$ cat src/rtl/csr_unit_if.sv
// csr_unit_if: CSR access port between the execute stage (master) and csr_unit (slave).
interface csr_unit_if;
   logic        csr_en;
   logic [1:0]  csr_op;
   logic [11:0] csr_addr;
   logic [31:0] csr_wdata;
   logic [31:0] csr_rdata;
   logic        csr_illegal;
   modport master (output csr_en, csr_op, csr_addr, csr_wdata, input csr_rdata, csr_illegal);
   modport slave (input csr_en, csr_op, csr_addr, csr_wdata, output csr_rdata, csr_illegal);
endinterface

$ cat src/rtl/csr_unit.sv
// csr_unit: RV32 machine-mode CSR file with HPM counters, mcountinhibit and prioritised interrupts.
// Define CSR_VECTORED_EN to make mtvec MODE writable and vector interrupts to base + 4*cause.
module csr_unit #(
   parameter int          NUM_HPM    = 4,
   parameter int          NUM_EVENTS = 8,
   parameter int          CNT_W      = 64,
   parameter logic [31:0] HART_ID    = 32'h0,
   parameter logic [31:0] MTVEC_RST  = 32'h8000_0100
) (
   input  logic                  clk,
   input  logic                  rst,
   csr_unit_if.slave             bus,
   input  logic                  exc_valid,
   input  logic [31:0]           exc_pc,
   input  logic [4:0]            exc_cause,
   input  logic [31:0]           exc_tval,
   input  logic                  irq_take,
   input  logic [31:0]           irq_pc,
   input  logic                  mret,
   input  logic                  retire,
   input  logic [NUM_EVENTS-1:0] hpm_event,
   input  logic                  msip,
   input  logic                  mtip,
   input  logic                  meip,
   output logic                  irq_pending,
   output logic [4:0]            irq_cause,
   output logic [31:0]           trap_target,
   output logic [31:0]           mepc_o
);
   localparam int NH  = NUM_HPM > 0 ? NUM_HPM : 1;
   localparam int NC  = 3 + NH;
   localparam int EW  = NUM_EVENTS > 1 ? $clog2(NUM_EVENTS) : 1;
   localparam int EVW = 1 << EW;
   localparam logic [31:0] INH_MASK = 32'h5 | (32'((64'd1 << NUM_HPM) - 64'd1) << 3);
   function automatic logic [31:0] mtvec_fix(input logic [31:0] v);
`ifdef CSR_VECTORED_EN
      return {v[31:2], 1'b0, v[1:0] == 2'b01};
`else
      return v & 32'hFFFF_FFFC;
`endif
   endfunction
   localparam logic [31:0] MTVEC_INIT = mtvec_fix(MTVEC_RST);
   logic             mst_mie_q, mst_mie_d, mpie_q, mpie_d;
   logic [2:0]       mie_q, mie_d, mip_q, mip_d;
   logic [31:0]      mtvec_q, mtvec_d, mepc_q, mepc_d, mcause_q, mcause_d;
   logic [31:0]      mtval_q, mtval_d, mscratch_q, mscratch_d, inh_q, inh_d;
   logic [CNT_W-1:0] cnt_q [NC];
   logic [CNT_W-1:0] cnt_d [NC];
   logic [EW-1:0]    evt_q [NH];
   logic [EW-1:0]    evt_d [NH];
   logic [11:0]      a;
   logic [1:0]       op;
   logic [31:0]      mstatus, mie_v, mip_v, old, wv, base;
   logic [2:0]       en_irq;
   logic [EVW-1:0]   ev_ext;
   logic             known, illegal, cnt_sel, evt_sel, take, we;
   assign a       = bus.csr_addr;
   assign op      = bus.csr_op;
   assign mstatus = {19'b0, 2'b11, 3'b0, mpie_q, 3'b0, mst_mie_q, 3'b0};
   assign mie_v   = {20'b0, mie_q[2], 3'b0, mie_q[1], 3'b0, mie_q[0], 3'b0};
   assign mip_v   = {20'b0, mip_q[2], 3'b0, mip_q[1], 3'b0, mip_q[0], 3'b0};
   assign cnt_sel = (a[11:8] == 4'hB || a[11:8] == 4'hC) && a[6:5] == 2'b00;
   assign evt_sel = a[11:5] == 7'b0011_001;
   assign ev_ext  = EVW'(hpm_event);
   always_comb begin
      old = '0;
      known = 1'b1;
      case (a)
         12'h300: old = mstatus;
         12'h304: old = mie_v;
         12'h305: old = mtvec_q;
         12'h320: old = inh_q;
         12'h340: old = mscratch_q;
         12'h341: old = mepc_q;
         12'h342: old = mcause_q;
         12'h343: old = mtval_q;
         12'h344: old = mip_v;
         12'hF11, 12'hF12, 12'hF13: old = '0;
         12'hF14: old = HART_ID;
         default: known = 1'b0;
      endcase
      for (int k = 0; k < NC; k++)
         if (cnt_sel && k != 1 && k < 3 + NUM_HPM && a[4:0] == 5'(k)) begin
            known = 1'b1;
            old = a[7] ? 32'(cnt_q[k][CNT_W-1:32]) : cnt_q[k][31:0];
         end
      for (int i = 0; i < NUM_HPM; i++)
         if (evt_sel && a[4:0] == 5'(i + 3)) begin
            known = 1'b1;
            old = 32'(evt_q[i]);
         end
   end
   assign illegal         = !known || (a[11:10] == 2'b11 && op != 2'b00);
   assign bus.csr_illegal = illegal;
   assign bus.csr_rdata   = illegal ? '0 : old;
   assign wv = op == 2'b01 ? bus.csr_wdata : op == 2'b10 ? old | bus.csr_wdata : old & ~bus.csr_wdata;
   assign en_irq      = mie_q & mip_q;
   assign irq_pending = mst_mie_q && |en_irq;
   assign irq_cause   = !irq_pending ? 5'd0 : en_irq[2] ? 5'd11 : en_irq[0] ? 5'd3 : 5'd7;
   assign take        = irq_take && irq_pending;
   assign we          = bus.csr_en && op != 2'b00 && !illegal && !exc_valid && !take && !mret;
   assign mepc_o      = mepc_q;
   assign base        = {mtvec_q[31:2], 2'b00};
`ifdef CSR_VECTORED_EN
   assign trap_target = !exc_valid && mtvec_q[0] ? base + {25'b0, irq_cause, 2'b00} : base;
`else
   assign trap_target = base;
`endif
   always_comb begin
      mst_mie_d  = mst_mie_q;
      mpie_d     = mpie_q;
      mie_d      = mie_q;
      mip_d      = {meip, mtip, msip};
      mtvec_d    = mtvec_q;
      mepc_d     = mepc_q;
      mcause_d   = mcause_q;
      mtval_d    = mtval_q;
      mscratch_d = mscratch_q;
      inh_d      = inh_q;
      evt_d      = evt_q;
      for (int k = 0; k < NC; k++) cnt_d[k] = cnt_q[k];
      cnt_d[0] = cnt_q[0] + CNT_W'(!inh_q[0]);
      cnt_d[2] = cnt_q[2] + CNT_W'(retire && !inh_q[2]);
      for (int i = 0; i < NUM_HPM; i++)
         cnt_d[i+3] = cnt_q[i+3] + CNT_W'(ev_ext[evt_q[i]] && !inh_q[i+3]);
      if (exc_valid || take) begin
         mepc_d    = (exc_valid ? exc_pc : irq_pc) & 32'hFFFF_FFFC;
         mcause_d  = exc_valid ? {27'b0, exc_cause} : {1'b1, 26'b0, irq_cause};
         mtval_d   = exc_valid ? exc_tval : '0;
         mpie_d    = mst_mie_q;
         mst_mie_d = 1'b0;
      end else if (mret) begin
         mst_mie_d = mpie_q;
         mpie_d    = 1'b1;
      end else if (we) begin
         case (a)
            12'h300: begin
               mst_mie_d = wv[3];
               mpie_d    = wv[7];
            end
            12'h304: mie_d = {wv[11], wv[7], wv[3]};
            12'h305: mtvec_d = mtvec_fix(wv);
            12'h320: inh_d = wv & INH_MASK;
            12'h340: mscratch_d = wv;
            12'h341: mepc_d = wv & 32'hFFFF_FFFC;
            12'h342: mcause_d = wv;
            12'h343: mtval_d = wv;
            default: ;
         endcase
         // A write to one half overrides that cycle's increment and holds the other half.
         for (int k = 0; k < NC; k++)
            if (cnt_sel && a[4:0] == 5'(k))
               cnt_d[k] = a[7] ? {wv[CNT_W-33:0], cnt_q[k][31:0]} : {cnt_q[k][CNT_W-1:32], wv};
         for (int i = 0; i < NUM_HPM; i++)
            if (evt_sel && a[4:0] == 5'(i + 3)) evt_d[i] = wv[EW-1:0];
      end
   end
   always_ff @(posedge clk) begin
      if (rst) begin
         mst_mie_q  <= 1'b0;
         mpie_q     <= 1'b0;
         mie_q      <= '0;
         mip_q      <= '0;
         mtvec_q    <= MTVEC_INIT;
         mepc_q     <= '0;
         mcause_q   <= '0;
         mtval_q    <= '0;
         mscratch_q <= '0;
         inh_q      <= '0;
         for (int k = 0; k < NC; k++) cnt_q[k] <= '0;
         for (int i = 0; i < NH; i++) evt_q[i] <= '0;
      end else begin
         mst_mie_q  <= mst_mie_d;
         mpie_q     <= mpie_d;
         mie_q      <= mie_d;
         mip_q      <= mip_d;
         mtvec_q    <= mtvec_d;
         mepc_q     <= mepc_d;
         mcause_q   <= mcause_d;
         mtval_q    <= mtval_d;
         mscratch_q <= mscratch_d;
         inh_q      <= inh_d;
         cnt_q      <= cnt_d;
         evt_q      <= evt_d;
      end
   end
endmodule
$ cat src/flat_wrapper.sv
// flat-port wrapper written by rule: the top's interface ports become plain ports
module csr_unit_flat 
#(
   parameter int          NUM_HPM    = 4,
   parameter int          NUM_EVENTS = 8,
   parameter int          CNT_W      = 64,
   parameter logic [31:0] HART_ID    = 32'h0,
   parameter logic [31:0] MTVEC_RST  = 32'h8000_0100
)
  (clk, rst, exc_valid, exc_pc, exc_cause, exc_tval, irq_take, irq_pc, mret, retire, hpm_event, msip, mtip, meip, irq_pending, irq_cause, trap_target, mepc_o, bus_csr_en, bus_csr_op, bus_csr_addr, bus_csr_wdata, bus_csr_rdata, bus_csr_illegal);
  csr_unit_if bus_i ();
  input  logic clk;
  input  logic rst;
  input  logic exc_valid;
  input  logic [31:0] exc_pc;
  input  logic [4:0] exc_cause;
  input  logic [31:0] exc_tval;
  input  logic irq_take;
  input  logic [31:0] irq_pc;
  input  logic mret;
  input  logic retire;
  input  logic [NUM_EVENTS-1:0] hpm_event;
  input  logic msip;
  input  logic mtip;
  input  logic meip;
  output logic irq_pending;
  output logic [4:0] irq_cause;
  output logic [31:0] trap_target;
  output logic [31:0] mepc_o;
  input wire logic [$bits(bus_i.csr_en)-1:0] bus_csr_en;
  input wire logic [$bits(bus_i.csr_op)-1:0] bus_csr_op;
  input wire logic [$bits(bus_i.csr_addr)-1:0] bus_csr_addr;
  input wire logic [$bits(bus_i.csr_wdata)-1:0] bus_csr_wdata;
  output wire logic [$bits(bus_i.csr_rdata)-1:0] bus_csr_rdata;
  output wire logic [$bits(bus_i.csr_illegal)-1:0] bus_csr_illegal;
  assign bus_i.csr_en = bus_csr_en;
  assign bus_i.csr_op = bus_csr_op;
  assign bus_i.csr_addr = bus_csr_addr;
  assign bus_i.csr_wdata = bus_csr_wdata;
  assign bus_csr_rdata = bus_i.csr_rdata;
  assign bus_csr_illegal = bus_i.csr_illegal;
  csr_unit #(.NUM_HPM(NUM_HPM), .NUM_EVENTS(NUM_EVENTS), .CNT_W(CNT_W), .HART_ID(HART_ID), .MTVEC_RST(MTVEC_RST)) u_core (.clk(clk), .rst(rst), .bus(bus_i), .exc_valid(exc_valid), .exc_pc(exc_pc), .exc_cause(exc_cause), .exc_tval(exc_tval), .irq_take(irq_take), .irq_pc(irq_pc), .mret(mret), .retire(retire), .hpm_event(hpm_event), .msip(msip), .mtip(mtip), .meip(meip), .irq_pending(irq_pending), .irq_cause(irq_cause), .trap_target(trap_target), .mepc_o(mepc_o));
endmodule
$ cat config.mk
export PLATFORM = asap7
export DESIGN_NAME = csr_unit_flat
export DESIGN_NICKNAME = d
export VERILOG_FILES = /design/src/rtl/csr_unit_if.sv /design/src/rtl/csr_unit.sv /design/src/flat_wrapper.sv
export SDC_FILE = /design/constraint.sdc
export NUM_CORES = 2
export LEC_CHECK = 0
export ABC_CLOCK_PERIOD_IN_PS = 457
export BUFFER_PORTS_ARGS = -buffer_cell BUFx3_ASAP7_75t_R
export CAP_MARGIN = 20
export CORE_UTILIZATION = 45
export CORNER = TC
export CTS_CLUSTER_SIZE = 24
export DETAILED_ROUTE_END_ITERATION = 16
export HOLD_SLACK_MARGIN = 3.0
export PLACE_DENSITY = 0.77
export SLEW_MARGIN = 25
export SYNTH_ARGS = -nofsm -noshare
export SYNTH_HDL_FRONTEND = slang
export SYNTH_SLANG_ARGS = --single-unit
$ cat constraint.sdc
# times in ps, capacitances in fF
create_clock -name clk -period 457 [get_ports clk]
set_input_delay 0 -clock clk [delete_from_list [all_inputs] [get_ports clk]]
set_output_delay 0 -clock clk [all_outputs]
set_load 3 [all_outputs]
After elaboration in Yosys (flattened, before gate mapping)
Cells that the tools add are included.

Add/sub/neg operators: 6. $lt $le $gt $ge: 4. Eq/ne operators: 38. Mux-type cells: 76. Bitwise gates (word level): 7. Reductions and logical operators: 68.

Operator list (count): 448-bit two-way mux (3); 32-bit two-way mux (34); 64-bit two-way mux (9); 64-bit by 1-bit adder with 64-bit output (6); 32-bit case mux with 9 select lines (1); 12-bit by 10-bit equality test with 1-bit output, second input constant (9); 5-bit != test, second input constant (12); 12-bit equality test, second input constant (4); 32-bit bitwise AND (1); 32-bit inverter (1); 32-bit bitwise OR (1); 4-bit AND reduction (8); 1-bit logical AND (25); 1-bit two-way mux (22); 3-bit by 4-bit < comparator with 1-bit output, second input constant (4); 5-bit by 3-bit equality test with 1-bit output, second input constant (3); 2-bit nonzero test (7); 13-bit OR reduction (1); 1-bit binary-select mux with 3-bit select (4); 1-bit logical NOT (11); 5-bit by 2-bit equality test with 1-bit output, second input constant (2); 5-bit two-way mux (2); 5-bit AND reduction (2); 3-bit AND reduction (3); 16 further kinds (24).

Register bits: 630. Output and inout port bits: 103. Word-level logic and storage cells: 227.

Longest topological paths before layout
Depth in word-level cells: 24. Mapped depth: 16. Gate-level depth less buffers: 11.

Worst setup path after synthesis
Ideal clock, no wire load.

Path type: reg-to-reg. Start: reg u_core.cnt_q[387] (netlist name). End: reg u_core.cnt_q[424] (netlist name). Library setup time: 20.7 ps. Arrival: 452.6 ps. Data required time: 436.3 ps. Slack: -16.3 ps. Cell stages (with the launch flop): 12. Path buffers: 2. Period minus slack after synthesis: 473.3 ps. Cell sequence: DFFHQNx1 OR3x1 OR5x1 BUFx2 OR3x1 BUFx2 OR2x2 OR4x1 OR4x1 OR4x1 OA211x2 NOR2x1.

Word-level cells in the longest chain between the ends: 5.

Ends and longest elaborated chain: start, declared (RTL line csr_unit.sv:47) `logic [CNT_W-1:0] cnt_q [NC];`; start signal, assigned (RTL line csr_unit.sv:183) `cnt_q <= cnt_d;`; 64-bit by 1-bit adder with 64-bit output (*) (RTL line csr_unit.sv:122) `cnt_d[0] = cnt_q[0] + CNT_W'(!inh_q[0]);`; 64-bit two-way mux (RTL line csr_unit.sv:152) `if (cnt_sel && a[4:0] == 5'(k))`; 448-bit two-way mux (RTL line csr_unit.sv:135) `end else if (we) begin`; 448-bit two-way mux (RTL line csr_unit.sv:132) `end else if (mret) begin`; 448-bit two-way mux (*) (RTL line csr_unit.sv:126) `if (exc_valid || take) begin`.

Every way passes the cells marked *; elsewhere a longest branch is shown, timed or not. A chain may end at the register's enable or synchronous reset.

Final worst setup path
Start: reg u_core.mie_q[1]. End: reg u_core.mtval_q[17].

Word-level cells in the longest chain between the ends: 9.

Ends and longest elaborated chain: start, declared (RTL line csr_unit.sv:44) `logic [2:0] mie_q, mie_d, mip_q, mip_d;`; start signal, assigned (RTL line csr_unit.sv:175) `mie_q <= mie_d;`; 3-bit bitwise AND (*) (RTL line csr_unit.sv:97) `assign en_irq = mie_q & mip_q;`; 3-bit OR reduction (*) (RTL line csr_unit.sv:98) `assign irq_pending = mst_mie_q && |en_irq;`; 1-bit logical AND (*) (RTL line csr_unit.sv:98); 1-bit logical AND (*) (RTL line csr_unit.sv:100) `assign take = irq_take && irq_pending;`; 1-bit logical NOT (RTL line csr_unit.sv:101) `assign we = bus.csr_en && op != 2'b00 && !illegal && !exc_valid && !take && !mret;`; 1-bit logical AND (2 in a row) (RTL line csr_unit.sv:101); 2-bit nonzero test (no source line); 3-bit AND reduction (no source line); end signal, assigned (RTL line csr_unit.sv:180) `mtval_q <= mtval_d;`; end, declared (RTL line csr_unit.sv:46) `logic [31:0] mtval_q, mtval_d, mscratch_q, mscratch_d, inh_q, inh_d;`.

Marks and branches as above.

==> flow_summary_export.csv <==
group,metric,value,unit
status,status,"finished with violations",
status,failed_checks,"negative setup slack",
place,pre_cts_slack,-33.9,ps
critical_path,slowest_delay,71,ps
min_path,worstHoldStart,"exc_tval[29]",
global_routing,grt_max_degree,81,
cells_and_area,stdcell_count,6892,
timing,rsz0062_at_grt,"true",
cells_and_area,final_layout_size_suffix_gt1_share,41.7,%
logic_synthesis,netlist_area,642,um^2
floorplanning,fp-row-count,139,
pwr,ir_drop,4.07,mV
cts,cts_tree,"done",
floorplanning,core,1410,um^2
cells_and_area,layout_common_cells,"BUFx3, AO21x1, DFFHQNx1, OR3x1, INVx1",
logic_synthesis,ys_ff_latch,566,
detailed_routing,dr.first_iter.drc_count,2416,
timing,hold_violations,0,
min_path,hold_path_class,"primary input to register",
logic_synthesis,syn-instance-count,5593,
critical_path,worst-path-max-fanout,73,
critical_path,cp_num_buf_inv,4,
global_routing,grt_overflow,0,
critical_path,worst_setup_path_start_kind,"register",
critical_path,cpMaxStageDelayCell,"OA21x2",
floorplanning,die_y,39.8,um
cells_and_area,antenna_cells,0,
critical_path,endpoint_kind,"register",
place,dp_hpwl,20400,um
global_routing,grt_pass1_wl,37500,um
logic_synthesis,synth.distinct_cells,47,
timing,worst_slew_pin_slew,251,ps
cells_and_area,area_delta_synth_final,17.7,%
critical_path,worstSetupPathType,"register to register",
pwr,power.share.switching,28.5,%
timing,fin_ws,-17.3,ps
cells_and_area,final_common_cell,"BUFx3",
min_path,min_to,"u_core.mtval_q[29]$_SDFFE_PP0P_",
place,gp_congestion,0.746,
logic_synthesis,postSynthAreaPerCell,0.115,um^2
detailed_routing,antenna_left,0,
timing,relSlewSlack,21.4,%
critical_path,r2r_end,"u_core.mtval_q[17]$_SDFFE_PP0P_",
floorplanning,dieArea,1580,um^2
detailed_routing,firstDrtPassIters,5,
detailed_routing,route.detailed.drc,0,
timing,fin_skew,14.9,ps
cts,clkTransAtPathRegs,20,ps
floorplanning,die_w,39.8,um
global_routing,grt_usage,19.9,%
timing,period_share,104,%
timing,setup_viol,31,
detailed_routing,drt-total-wl,27600,um
floorplanning,initial_core_util,45.4,%
critical_path,arrival,576,ps
detailed_routing,viasPerCell,9.76,
cts,cts.htree.levels,2,
cells_and_area,fin_nets,6684,
pwr,pwr_density_cell,4360,nW/um^2
detailed_routing,wl_per_cell,4.01,um
logic_synthesis,ys_seq_area_share,25.7,%
min_path,hold_depth,8,
pwr,combPwrFrac,18.0,%
timing,period_needed,474,ps
floorplanning,io_pins,268,
timing,fmax,2110,MHz
timing,finalMaxSlewViolations,0,
global_routing,grt_pass1_vias,55900,
cts,clk_path_buf_depth,3,
critical_path,reg2regPathDepth,9,
pwr,power_switching,940,uW
place,portBuffers,258,
cts,cts_buffers,34,
critical_path,rrSetupSlack,-17,ps
logic_synthesis,synth_warnings,1,
cts,clk_latency,108,ps
cts,cts_sinks,566,
pwr,p_leak,830,nW
cts,root_buffer,"BUFx8",
critical_path,cpLargestDelayFamily,"compound AO/OA/AOI/OAI gates",
detailed_routing,vias,67200,
logic_synthesis,ys.flop_type,"DFFHQNx1",
critical_path,rr_startpoint,"u_core.mie_q[1]$_SDFFE_PP0P_",
critical_path,critPathRequiredTime,559,ps
pwr,seqPwrFrac,45.6,%
pwr,internal_power,2.35,mW
logic_synthesis,ys_async_sr_fraction,0,%
critical_path,worstPathCellList,"OA222x2 -> OA31x2 -> BUFx6f -> OA21x2 -> BUFx6f -> AO221x1 -> BUFx2 -> OA211x2 -> BUFx2",
place,dp.cells,6404,
pwr,fin_total_pwr,3.29,mW
job,maxCapViolCount,0,
pwr,clkPwrFrac,36.4,%
==> what timing repair did <==
| action | CTS | global route |
|---|---|---|
| pin swaps | 16 | 48 |
| endpoints found under the hold margin | 313 | 0 |
| hold buffers | 397 | 0 |
| setup buffers | 6 | 26 |
| endpoints found under the setup margin | 37 | 65 |
==> cell families (layout without fill, tap and decap cells) <==
kind of cell / Yosys count / after routing / synth area share [%]
compound gates: 1954 / 1954 / 34.4
xor+xnor: 56 / 56 / 1.40
buf+inv: 949 / 1896 / 8.87
flops: 566 / 566 / 25.7
other cells: 1 / 5 / 0.00682
simple gates: 2067 / 2067 / 29.6
==> final cells by class <==
type	count	area, um^2
Sequential cell	566	165
Tap cell	348	10.1
Clock buffer	53	13.2
Timing Repair Buffer	1376	125
Multi-Input combinational cell	4077	420
Tie cell	5	0.219
Fill cell	6723	659
Inverter	459	20.3
Clock inverter	8	1.09
==> layer usage <==
layer	routed length, um	track usage (%)	vias to the layer above
M1	-	-	22200
M2	6870	38.3	34400
M3	11800	36.4	8783
M4	6490	14.4	1560
M5	2090	8.71	207
M6	242	0.735	36
M7	132	0.804	-
==> worst reg2reg max path, stage delays in order (launching register included) <==
cell	delay (ps)
DFFHQNx1	64
OA222x2	43
OA31x2	31
BUFx6f	33
OA21x2	142
BUFx6f	35
AO221x1	48
BUFx2	21
OA211x2	34
BUFx2	22
==> per-stage QoR <==
| stage | instance area, um^2 | hold slack (ps) | setup TNS (ps) | utilization (%) |
|---|---|---|---|---|
| after floorplan | 642 | 6.05 | -0.802 | - |
| after global placement | 709 | 22.2 | -392 | 50.1 |
| after detailed placement | 709 | 22.0 | -499 | 50.1 |
| after CTS | 752 | 3.06 | -20.5 | 53.2 |
| after global routing | 755 | 4.57 | -166 | 53.4 |
| final | 755 | 9.56 | -245 | 53.4 |
==> worst max-delay path by stage <==
stage,startpoint,end,slack [ps],cells after the start
floorplan,u_core.evt_q[6]$_SDFFE_PP0P_,u_core.cnt_q[191]$_SDFFE_PP0P_,-0.8,12
global placement,u_core.evt_q[0]$_SDFFE_PP0P_,u_core.cnt_q[60]$_SDFFE_PP0P_,-29,12
detailed placement,u_core.evt_q[0]$_SDFFE_PP0P_,u_core.cnt_q[60]$_SDFFE_PP0P_,-34,12
CTS,u_core.evt_q[0]$_SDFFE_PP0P_,u_core.cnt_q[60]$_SDFFE_PP0P_,-9,12
global route,u_core.evt_q[0]$_SDFFE_PP0P_,u_core.cnt_q[60]$_SDFFE_PP0P_,-22,12
finish,u_core.mie_q[1]$_SDFFE_PP0P_,u_core.mtval_q[17]$_SDFFE_PP0P_,-17,9
==> sequential cells by signal (all words and copies together) (netlist names) <==
| name | cells |
|---|---|
| u_core.cnt_q | 384 |
| u_core.inh_q | 6 |
| u_core.mepc_o | 30 |
| u_core.mip_q | 3 |
| u_core.mcause_q | 32 |
| u_core.mst_mie_q | 1 |
| u_core.mtvec_q | 30 |
| u_core.mscratch_q | 32 |
| u_core.evt_q | 12 |
| u_core.mtval_q | 32 |
| u_core.mpie_q | 1 |
| u_core.mie_q | 3 |
==> synthesized netlist by cell type, types with 35 or more instances <==
cell,instances,share of area [%]
AND3x1,119,1.6
OA33x2,42,0.95
OR4x1,245,3.9
AND2x2,313,4.3
BUFx2,442,5.0
AO21x1,615,8.4
AOI21x1,161,2.9
DFFHQNx1,566,26
BUFx3,41,0.56
OA22x2,35,0.80
AND4x1,46,0.73
AO32x1,64,1.2
AO221x1,71,1.6
OAI21x1,142,2.6
AO22x1,42,0.86
AOI211x1,59,1.6
NOR2x1,294,4.0
INVx1,457,3.1
OR3x1,458,6.2
OA211x2,344,6.3
OR5x1,92,1.7
NAND2x1,310,4.2
OA21x2,274,4.4
OR2x2,152,2.1
==> power groups by stage <==
stage | logic [mW] | registers (mW) | clock network, mW
after floorplan | 0.289 | 1.55 | 0
after global placement | 0.494 | 1.55 | 0
after detailed placement | 0.496 | 1.55 | 0
after CTS | 0.563 | 1.51 | 1.17
after global routing | 0.591 | 1.50 | 1.22
final | 0.592 | 1.50 | 1.20
No activity file was read; power rests on OpenSTA's default activity.
